--- src/rtl/control_unit_if.sv ---
// control_unit_if: sequencer bus; master = control_unit, slave = datapath/memory side
//   start, opcode, zero, mem_ready : status into the sequencer
//   ir_ena, ir_sel, pc_inc, pc_load, mar_ld, mem_rd, mem_wr, acc_ld, alu_op : strobes out
//   halted, illegal, bus_err : status flags out
interface control_unit_if;
  logic       start;
  logic [4:0] opcode;
  logic       zero;
  logic       mem_ready;
  logic       ir_ena;
  logic       ir_sel;
  logic       pc_inc;
  logic       pc_load;
  logic       mar_ld;
  logic       mem_rd;
  logic       mem_wr;
  logic       acc_ld;
  logic [1:0] alu_op;
  logic       halted;
  logic       illegal;
  logic       bus_err;
  modport master (
    input  start, opcode, zero, mem_ready,
    output ir_ena, ir_sel, pc_inc, pc_load, mar_ld, mem_rd, mem_wr, acc_ld, alu_op,
           halted, illegal, bus_err
  );
  modport slave (
    output start, opcode, zero, mem_ready,
    input  ir_ena, ir_sel, pc_inc, pc_load, mar_ld, mem_rd, mem_wr, acc_ld, alu_op,
           halted, illegal, bus_err
  );
endinterface

--- src/rtl/control_unit.sv ---
// control_unit: fetch/decode/execute sequencer for the 8-bit accumulator datapath
//   clk, rst (async, active-high); bus : control_unit_if.master (status in, strobes/flags out)
//   MEM_TIMEOUT : wait cycles tolerated per memory state before bus error (0 disables)
//   CU_ILLEGAL_TRAP_EN : when defined, illegal opcodes halt and set the sticky illegal flag
module control_unit #(
  parameter int MEM_TIMEOUT = 15
) (
  input logic            clk,
  input logic            rst,
  control_unit_if.master bus
);
  typedef enum logic [2:0] {IDLE, FETCH, DECODE, EXEC0, EXEC1, HALT} state_t;
  localparam int WW = (MEM_TIMEOUT > 0) ? $clog2(MEM_TIMEOUT + 1) : 1;
  localparam logic [4:0] OP_NOP = 5'd0, OP_LDI = 5'd1, OP_ADD = 5'd2, OP_SUB = 5'd3,
                         OP_JMP = 5'd4, OP_JZ = 5'd5, OP_STA = 5'd6, OP_HLT = 5'd31;
`ifdef CU_ILLEGAL_TRAP_EN
  localparam bit TRAP = 1'b1;
`else
  localparam bit TRAP = 1'b0;
`endif
  state_t        state_q, state_d;
  logic [WW-1:0] wd_q, wd_d;
  logic          illegal_q, illegal_d, bus_err_q, bus_err_d;
  logic          mem_st, expire, legal;
  assign mem_st = state_q inside {FETCH, EXEC0, EXEC1};
  assign expire = (MEM_TIMEOUT != 0) && mem_st && !bus.mem_ready && (wd_q == WW'(MEM_TIMEOUT));
  assign legal  = (bus.opcode <= OP_STA) || (bus.opcode == OP_HLT);
  // bus_err is visible in the expiring cycle itself; halted follows one cycle later
  assign bus.bus_err = bus_err_q | expire;
  assign bus.illegal = TRAP & illegal_q;
  always_ff @(posedge clk or posedge rst) begin
    if (rst) begin
      state_q   <= IDLE;
      wd_q      <= '0;
      illegal_q <= 1'b0;
      bus_err_q <= 1'b0;
    end else begin
      state_q   <= state_d;
      wd_q      <= wd_d;
      illegal_q <= illegal_d;
      bus_err_q <= bus_err_d;
    end
  end
  always_comb begin
    state_d     = state_q;
    illegal_d   = illegal_q;
    bus_err_d   = bus_err_q | expire;
    wd_d        = (mem_st && !bus.mem_ready && !expire) ? wd_q + 1'b1 : '0;
    bus.ir_ena  = 1'b0;
    bus.ir_sel  = 1'b0;
    bus.pc_inc  = 1'b0;
    bus.pc_load = 1'b0;
    bus.mar_ld  = 1'b0;
    bus.mem_rd  = 1'b0;
    bus.mem_wr  = 1'b0;
    bus.acc_ld  = 1'b0;
    bus.alu_op  = 2'b00;
    bus.halted  = 1'b0;
    case (state_q)
      IDLE: state_d = bus.start ? FETCH : IDLE;
      FETCH: begin
        bus.mem_rd = !expire;
        if (bus.mem_ready) begin
          bus.ir_ena = 1'b1;
          bus.pc_inc = 1'b1;
          state_d    = DECODE;
        end
      end
      DECODE: begin
        state_d   = (bus.opcode == OP_NOP) ? FETCH :
                    (bus.opcode == OP_HLT) ? HALT :
                    !legal ? (TRAP ? HALT : FETCH) : EXEC0;
        illegal_d = illegal_q | (TRAP & !legal);
      end
      EXEC0: begin
        bus.mem_rd = !expire;
        if (bus.mem_ready) begin
          state_d = FETCH;
          case (bus.opcode)
            OP_LDI, OP_ADD, OP_SUB: begin
              bus.acc_ld = 1'b1;
              bus.pc_inc = 1'b1;
              bus.alu_op = (bus.opcode == OP_ADD) ? 2'b01 : (bus.opcode == OP_SUB) ? 2'b10 : 2'b00;
            end
            OP_JMP: bus.pc_load = 1'b1;
            OP_JZ: begin
              bus.pc_load = bus.zero;
              bus.pc_inc  = !bus.zero;
            end
            OP_STA: begin
              bus.mar_ld = 1'b1;
              bus.pc_inc = 1'b1;
              state_d    = EXEC1;
            end
            default: ;
          endcase
        end
      end
      EXEC1: begin
        bus.mem_wr = !expire;
        if (bus.mem_ready) state_d = FETCH;
      end
      HALT: begin
        bus.halted = 1'b1;
        bus.ir_ena = 1'b1;
        bus.ir_sel = 1'b1;
      end
      default: state_d = IDLE;
    endcase
    if (expire) state_d = HALT;
  end
endmodule

--- src/flat_wrapper.sv ---
// flat-port wrapper written by rule: the top's interface ports become plain ports
module control_unit_flat 
#(
  parameter int MEM_TIMEOUT = 15
)
  (clk, rst, bus_start, bus_opcode, bus_zero, bus_mem_ready, bus_ir_ena, bus_ir_sel, bus_pc_inc, bus_pc_load, bus_mar_ld, bus_mem_rd, bus_mem_wr, bus_acc_ld, bus_alu_op, bus_halted, bus_illegal, bus_bus_err);
  control_unit_if bus_i ();
  input logic clk;
  input logic rst;
  input wire logic [$bits(bus_i.start)-1:0] bus_start;
  input wire logic [$bits(bus_i.opcode)-1:0] bus_opcode;
  input wire logic [$bits(bus_i.zero)-1:0] bus_zero;
  input wire logic [$bits(bus_i.mem_ready)-1:0] bus_mem_ready;
  output wire logic [$bits(bus_i.ir_ena)-1:0] bus_ir_ena;
  output wire logic [$bits(bus_i.ir_sel)-1:0] bus_ir_sel;
  output wire logic [$bits(bus_i.pc_inc)-1:0] bus_pc_inc;
  output wire logic [$bits(bus_i.pc_load)-1:0] bus_pc_load;
  output wire logic [$bits(bus_i.mar_ld)-1:0] bus_mar_ld;
  output wire logic [$bits(bus_i.mem_rd)-1:0] bus_mem_rd;
  output wire logic [$bits(bus_i.mem_wr)-1:0] bus_mem_wr;
  output wire logic [$bits(bus_i.acc_ld)-1:0] bus_acc_ld;
  output wire logic [$bits(bus_i.alu_op)-1:0] bus_alu_op;
  output wire logic [$bits(bus_i.halted)-1:0] bus_halted;
  output wire logic [$bits(bus_i.illegal)-1:0] bus_illegal;
  output wire logic [$bits(bus_i.bus_err)-1:0] bus_bus_err;
  assign bus_i.start = bus_start;
  assign bus_i.opcode = bus_opcode;
  assign bus_i.zero = bus_zero;
  assign bus_i.mem_ready = bus_mem_ready;
  assign bus_ir_ena = bus_i.ir_ena;
  assign bus_ir_sel = bus_i.ir_sel;
  assign bus_pc_inc = bus_i.pc_inc;
  assign bus_pc_load = bus_i.pc_load;
  assign bus_mar_ld = bus_i.mar_ld;
  assign bus_mem_rd = bus_i.mem_rd;
  assign bus_mem_wr = bus_i.mem_wr;
  assign bus_acc_ld = bus_i.acc_ld;
  assign bus_alu_op = bus_i.alu_op;
  assign bus_halted = bus_i.halted;
  assign bus_illegal = bus_i.illegal;
  assign bus_bus_err = bus_i.bus_err;
  control_unit #(.MEM_TIMEOUT(MEM_TIMEOUT)) u_core (.clk(clk), .rst(rst), .bus(bus_i));
endmodule
--- config.mk ---
export PLATFORM = ihp-sg13g2
export DESIGN_NAME = control_unit_flat
export DESIGN_NICKNAME = d
export VERILOG_FILES = /design/src/rtl/control_unit_if.sv /design/src/rtl/control_unit.sv /design/src/flat_wrapper.sv
export SDC_FILE = /design/constraint.sdc
export NUM_CORES = 1
export LEC_CHECK = 0
export ABC_AREA = 0
export BUFFER_PORTS_ARGS = -buffer_cell sg13g2_buf_2
export CAP_MARGIN = 20
export CORE_AREA = 18 18 81 84
export DETAILED_ROUTE_END_ITERATION = 12
export DIE_AREA = 0 0 99 102
export PLACE_DENSITY = 0.54
export RECOVER_POWER = 25
export SYNTH_ARGS = -nofsm -noshare
export SYNTH_HDL_FRONTEND = slang
export SYNTH_SLANG_ARGS = --single-unit
--- constraint.sdc ---
create_clock -name clk -period 0.97 [get_ports clk]
set_input_delay 0.097 -clock clk [delete_from_list [all_inputs] [get_ports clk]]
set_output_delay 0.097 -clock clk [all_outputs]
set_load 0.01 [all_outputs]
==> impl_metrics.sql, run 1 <==
INSERT INTO impl_metrics (metric_group, metric, value, unit) VALUES
('worst_hold_path', 'worst_hold_path.num_cells', '3', ''),
('timing', 'post-route-min-period', '1.03', 'ns'),
('synthesis', 'ys_seq_elements', '8', ''),
('placement', 'detailedPlace.worstSlack', '0.0304', 'ns'),
('global_routing', 'grt_start_max_net_pins', '9', ''),
('synthesis', 'synth.lib_cells_used.distinct', '28', ''),
('worst_hold_path', 'holdCritPathClass', 'input port to register', ''),
('timing', 'finalMaxSlewViolations', '0', ''),
('power', 'vdd_ir_max', '3.74', 'mV'),
('flow_run', 'maxCapViolCount', '0', ''),
('setup_path', 'worstRegToRegCells', '8', ''),
('cts', 'clock_tree_from_tritoncts', 'done', ''),
('setup_path', 'crit_fanout', '5', ''),
('placement', 'globalplace.congestion', '0.511', ''),
('cts', 'clock_latency_of_the_later_clocked_register_in_the_worst_skew_pair', '0.15', 'ns'),
('setup_path', 'path_cells', 'nand2b_2 > or4_1 > buf_4 > nor4_2 > buf_2', ''),
('setup_path', 'cp-startpoint', 'u_core.state_q[2]', ''),
('timing', 'max-slew-margin-rel', '91.0', '%'),
('timing', 'grt_setup_unrepaired', 'true', ''),
('layout', 'post_route_cells_drive_above_1_share', '40.2', '%'),
('layout', 'n_fill_cell', '281', ''),
('route', 'remaining_drc_errors', '0', ''),
('cts', 'h-tree-depth', '1', ''),
('timing', 'postLayoutSetupSlackWorst', '-0.0617', 'ns'),
('route', 'drt-pass1-iter-count', '4', ''),
('setup_path', 'setup.worst_path.end_class', 'output pin', ''),
('cts', 'cts_sinks', '8', ''),
('floorplan', 'core_area', '4010', 'um^2'),
('setup_path', 'crit_path_cell_count', '5', ''),
('cts', 'path_clk_slew', '0.05', 'ns'),
('cts', 'hold_fix_buffer_count_after_cts', '0', ''),
('synthesis', 'total_standard_cell_area_after_synthesis', '1120', 'um^2'),
('synthesis', 'synth.yosys.warnings', '1', ''),
('global_routing', 'antenna_found_initial', '0', ''),
('cts', 'ctsRootBufferMaster', 'buf_2', ''),
('timing', 'setup_violations', '6', ''),
('layout', 'num-nets-final', '134', ''),
('synthesis', 'synth_most_common_cell', 'dfrbpq_1', ''),
('synthesis', 'synth_largest_area_cell', 'dfrbpq_1', ''),
('synthesis', 'synth_area_per_cell', '13.9', 'um^2'),
('setup_path', 'crit_family', 'simple AND/OR/NAND/NOR gates', ''),
('placement', 'port_buffers', '21', ''),
('placement', 'placedCellCount', '106', ''),
('synthesis', 'part_of_the_yosys_area_used_for_sequential_elements', '35.1', '%'),
('cts', 'cts.path.max_buffers', '2', ''),
('status', 'status', 'finished, violations left', ''),
('floorplan', 'die_span_in_y', '102', 'um'),
('setup_path', 'arrival', '0.93', 'ns'),
('setup_path', 'setup.worst_path.end', 'bus_alu_op[0]', ''),
('placement', 'detailed_place_hpwl', '2.02', 'mm'),
('global_routing', 'global_route.overflow_total', '0', ''),
('setup_path', 'cp.buffers_inverters', '2', ''),
('status', 'failing_checks', 'negative setup slack', ''),
('layout', 'fin_util', '38.0', '%'),
('timing', 'final-hold-violation-count', '0', ''),
('timing', 'post_route_clock_period_utilization', '106', '%'),
('route', 'finalWirelength', '2.72', 'mm'),
('timing', 'fin_hold_ws', '0.187', 'ns'),
('synthesis', 'synth.top_cells.by_area', 'dfrbpq_1 35%, nor2_1 4.6%, buf_8 4.2%', ''),
('layout', 'final_area', '1520', 'um^2'),
('setup_path', 'launch_point_of_the_worst_reg_to_reg_path', 'u_core.state_q[2]', ''),
('route', 'routed-via-count', '678', ''),
('floorplan', 'tapCellCount', '0', ''),
('route', 'ant_nets', '0', ''),
('timing', 'finalClockSkew', '0.00384', 'ns'),
('synthesis', 'post-synth-top-area-fraction', '35.1', '%'),
('power', 'total_power', '1.24', 'mW'),
('floorplan', 'core.rowCount', '17', ''),
('setup_path', 'ff2ff_setup_slack', '0.01', 'ns'),
('setup_path', 'timing.critical_path.slowest_cell_delay', '0.20', 'ns'),
('power', 'power_density', '815', 'nW/um^2');
==> worst min-delay path, delay by kind of cell <==
| family | cells | cell delay (ns) |
|---|---|---|
| AOI/OAI and AO/OA | 1 | 0.05 |
| and+or+nand+nor | 1 | 0.06 |
| buffers and inverters | 1 | 0.10 |
==> state kept, by name, summed over array words and instances, names as in the netlist <==
| signal | cells |
|---|---|
| u_core.bus_err_q | 1 |
| u_core.state_q | 3 |
| u_core.wd_q | 4 |
==> logic make-up after synthesis <==
group	synth area share, %
flops	35.1
simple gates	37.7
compound gates	13.5
buf+inv	9.11
other cells	0.650
xor+xnor	3.90
==> power breakdown <==
part / switching [mW] / internal, mW
clock network: 0.0721 / 0.0612
registers: 0.0538 / 0.544
logic: 0.252 / 0.256
total: 0.378 / 0.862
==> layout make-up <==
class / count / area, um^2 / share of cell area, %
Sequential cell: 8 / 403 / 26.5
Multi-Input combinational cell: 60 / 666 / 43.7
Clock buffer: 3 / 27.2 / 1.79
Inverter: 6 / 34.5 / 2.26
Tie cell: 1 / 7.26 / 0.477
Timing Repair Buffer: 44 / 385 / 25.3
==> how the worst min path moves through the flow <==
| stage | slack (ns) | to | start |
|---|---|---|---|
| after floorplan | 0.21 | u_core.state_q[2] | bus_opcode[1] |
| after global placement | 0.28 | u_core.bus_err_q | u_core.bus_err_q |
| after detailed placement | 0.29 | u_core.bus_err_q | u_core.bus_err_q |
| after CTS | 0.18 | u_core.state_q[2] | bus_opcode[1] |
| after global routing | 0.20 | u_core.state_q[2] | bus_opcode[1] |
| final | 0.19 | u_core.state_q[2] | bus_opcode[1] |
==> repair_timing <==
item                       4_1_cts  5_1_grt
pin swaps                        5        3
setup buffers                    4        9
setup endpoints to repair        7        8
gates resized for setup          7       12
==> routing by layer <==
metal	routed length [um]	GRT usage, %	vias to the layer above	share of wire, %
Metal1	-	-	365	-
Metal3	1180	5.54	6	43
Metal5	0	0	-	0
Metal4	24	0	0	0.88
Metal2	1520	9.69	307	56
==> cells in the final DEF, fill, tap and decap left out, types with 2 or more instances in the layout <==
master | synthesis | routed
a21o_1 | 3 | 3
a21oi_1 | 4 | 4
and2_1 | 4 | 4
and4_1 | 2 | 2
buf_1 | 3 | 19
buf_2 | 0 | 26
dfrbpq_1 | 8 | 2
dfrbpq_2 | 0 | 6
inv_1 | 6 | 5
nand2_1 | 5 | 4
nand2_2 | 1 | 2
nand2b_1 | 3 | 3
nand3_1 | 4 | 4
nand4_1 | 2 | 2
nor2_1 | 7 | 5
nor2_2 | 0 | 2
nor2b_2 | 0 | 3
nor3_1 | 4 | 3
nor3_2 | 1 | 2
nor4_2 | 1 | 3
o21ai_1 | 4 | 4
xnor2_1 | 2 | 2
No activity file was read; power rests on OpenSTA's default activity.
==> inputs of run 2 (changes only) <==
Settings changed: PLACE_DENSITY 0.54 to 0.45.
==> impl_metrics.sql, run 2 (synthesis gave the netlist of run 1 again) <==
INSERT INTO impl_metrics (metric_group, metric, value, unit) VALUES
('status', 'status', 'finished, violations left', ''),
('status', 'failing_checks', 'negative setup slack', ''),
('timing', 'grt_setup_unrepaired', 'true', ''),
('global_routing', 'grt_start_max_net_pins', '9', ''),
('layout', 'num-nets-final', '126', ''),
('route', 'remaining_drc_errors', '0', ''),
('global_routing', 'grtUsageTotal', '3.89', '%'),
('route', 'wire_per_inst', '23.0', 'um'),
('timing', 'postLayoutSetupSlackWorst', '-0.115', 'ns'),
('timing', 'fmax', '922', 'MHz'),
('power', 'power_density', '827', 'nW/um^2'),
('floorplan', 'core.rowCount', '17', ''),
('route', 'ant_nets', '0', ''),
('timing', 'final-hold-violation-count', '0', ''),
('timing', 'tightest_slew', '0.212', 'ns'),
('layout', 'diodes', '0', ''),
('setup_path', 'timing.critical_path.from_type', 'register', ''),
('setup_path', 'setup.worst_path.end_class', 'output pin', ''),
('cts', 'clock_latency_of_the_later_clocked_register_in_the_worst_skew_pair', '0.15', 'ns'),
('timing', 'finalClockSkew', '0.00562', 'ns'),
('cts', 'ctsRootBufferMaster', 'buf_2', ''),
('worst_hold_path', 'min_from', 'bus_opcode[2]', ''),
('worst_hold_path', 'worst_hold_path.num_cells', '3', ''),
('floorplan', 'tapCellCount', '0', ''),
('worst_hold_path', 'whs_endpoint', 'u_core.state_q[2]', ''),
('setup_path', 'worst_ep_required_time', '0.87', 'ns'),
('timing', 'fanout_violations', '0', ''),
('setup_path', 'crit_type', 'register to output pin', ''),
('route', 'drt-pass1-iter-count', '4', ''),
('placement', 'detailed_place_hpwl', '2.05', 'mm'),
('cts', 'h-tree-depth', '1', ''),
('setup_path', 'timing.rr.end', 'u_core.state_q[2]', ''),
('worst_hold_path', 'holdCritPathClass', 'input port to register', ''),
('setup_path', 'worstRegToRegCells', '6', ''),
('layout', 'post_route_cells_drive_above_1_share', '34.2', '%'),
('floorplan', 'core_area', '4010', 'um^2'),
('floorplan', 'die-area', '10100', 'um^2'),
('floorplan', 'width_of_the_chip', '99', 'um'),
('power', 'power_leakage', '166', 'nW'),
('layout', 'fin_util', '35.0', '%'),
('setup_path', 'launch_point_of_the_worst_reg_to_reg_path', 'u_core.state_q[0]', ''),
('placement', 'port_buffers', '21', ''),
('layout', 'area.growth.synth_to_final', '25.9', '%'),
('timing', 'setup_violations', '6', ''),
('setup_path', 'ff2ff_setup_slack', '0.11', 'ns'),
('flow_run', 'maxCapViolCount', '0', ''),
('route', 'routed-via-count', '639', ''),
('cts', 'clock_tree_from_tritoncts', 'done', ''),
('layout', 'most_common_cell_after_layout_fill_and_taps_aside', 'buf_2', ''),
('layout', 'largest_register_ff_count', '4', ''),
('floorplan', 'top_level_ports', '23', ''),
('cts', 'path_clk_slew', '0.04', 'ns'),
('floorplan', 'die_span_in_y', '102', 'um'),
('cts', 'cts.path.max_buffers', '2', ''),
('route', 'drtIter0Drc', '35', ''),
('placement', 'globalplace.congestion', '0.504', ''),
('layout', 'top_register', 'u_core.wd_q', ''),
('global_routing', 'first_global_vias', '680', ''),
('route', 'post_drt_via_cell_ratio', '5.61', ''),
('timing', 'finalMaxSlewViolations', '0', ''),
('layout', 'n_fill_cell', '278', ''),
('power', 'vdd_ir_max', '4.33', 'mV'),
('layout', 'most-common-layout-cells', '27 x buf_2, 12 x buf_1, 7 x nor2_1', ''),
('global_routing', 'grt_pass1_wl', '4.19', 'mm'),
('route', 'finalWirelength', '2.62', 'mm'),
('placement', 'placedCellCount', '107', ''),
('cts', 'cts-buffers-inserted', '3', ''),
('cts', 'cts_sinks', '8', ''),
('setup_path', 'arrival', '0.99', 'ns'),
('layout', 'reg.largest.list', 'u_core.wd_q (4), u_core.state_q (3), u_core.bus_err_q (1)', ''),
('setup_path', 'crit_fanout', '5', ''),
('global_routing', 'global_route.overflow_total', '0', ''),
('layout', 'layoutNonFillerInstCount', '114', ''),
('timing', 'post-route-min-period', '1.08', 'ns'),
('timing', 'post_route_clock_period_utilization', '112', '%'),
('global_routing', 'antenna_found_initial', '0', ''),
('timing', 'max-slew-margin-rel', '91.5', '%'),
('floorplan', 'initial_utilization', '27.8', '%');
[run 2: cell types whose count changed in the layout (fill, tap and decap cells not counted), sizes merged]
cell	delta
buf	-8
[run 2: worst max-delay path by stage]
stage	start	end	slack (ns)	cells past startpoint
5_1_grt	u_core.state_q[2]	bus_pc_load	-0.15	4
2_1_floorplan	u_core.state_q[2]	bus_alu_op[0]	0.12	3
3_3_place_gp	u_core.state_q[1]	bus_alu_op[1]	0.04	4
3_5_place_dp	u_core.state_q[1]	bus_pc_load	0.03	4
6_report	u_core.state_q[2]	bus_pc_load	-0.11	4
4_1_cts	u_core.state_q[2]	bus_pc_load	-0.11	4
[run 2: routing by layer]
metal	share of wire, %	wire, um	track usage (%)
Metal5	0	0	0
Metal4	1.2	31	0
Metal3	42	1110	6.32
Metal2	56	1480	9.54
[run 2: what timing repair did]
action,in CTS,in global routing
setup endpoints to repair,7,11
hold buffers,0,0
pin swaps,5,3
gates resized for setup,5,4
setup buffers,4,0
[run 2: power breakdown]
part           internal [mW]  switching [mW]
clock network         0.0610          0.0672
registers              0.540          0.0359
logic                  0.204           0.252
total                  0.806           0.355
[run 2: stage by stage]
stage	total power, mW	setup WS [ns]	setup TNS (ns)	hold slack [ns]	instance area [um^2]
global route	1.24	-0.152	-0.914	0.205	1400
global placement	0.968	0.0429	0	0.275	1320
finish	1.16	-0.115	-0.391	0.194	1400
CTS	1.15	-0.110	-0.406	0.174	1390
floorplan	0.849	0.124	0	0.207	1120
detailed placement	0.964	0.0256	0	0.277	1320
[run 2: cell type report]
cell class	instances	area [um^2]	area share (%)
Multi-Input combinational cell	60	633	45.1
Sequential cell	8	397	28.3
Timing Repair Buffer	36	305	21.7
Inverter	6	34.5	2.45
Clock buffer	3	27.2	1.94
Tie cell	1	7.26	0.517
[run 2: critical path, stage by stage (launching register included)]
cell and delay (ns):
dfrbpq_2 0.19, nand2b_2 0.11, or4_1 0.25, nor4_2 0.17, buf_2 0.12
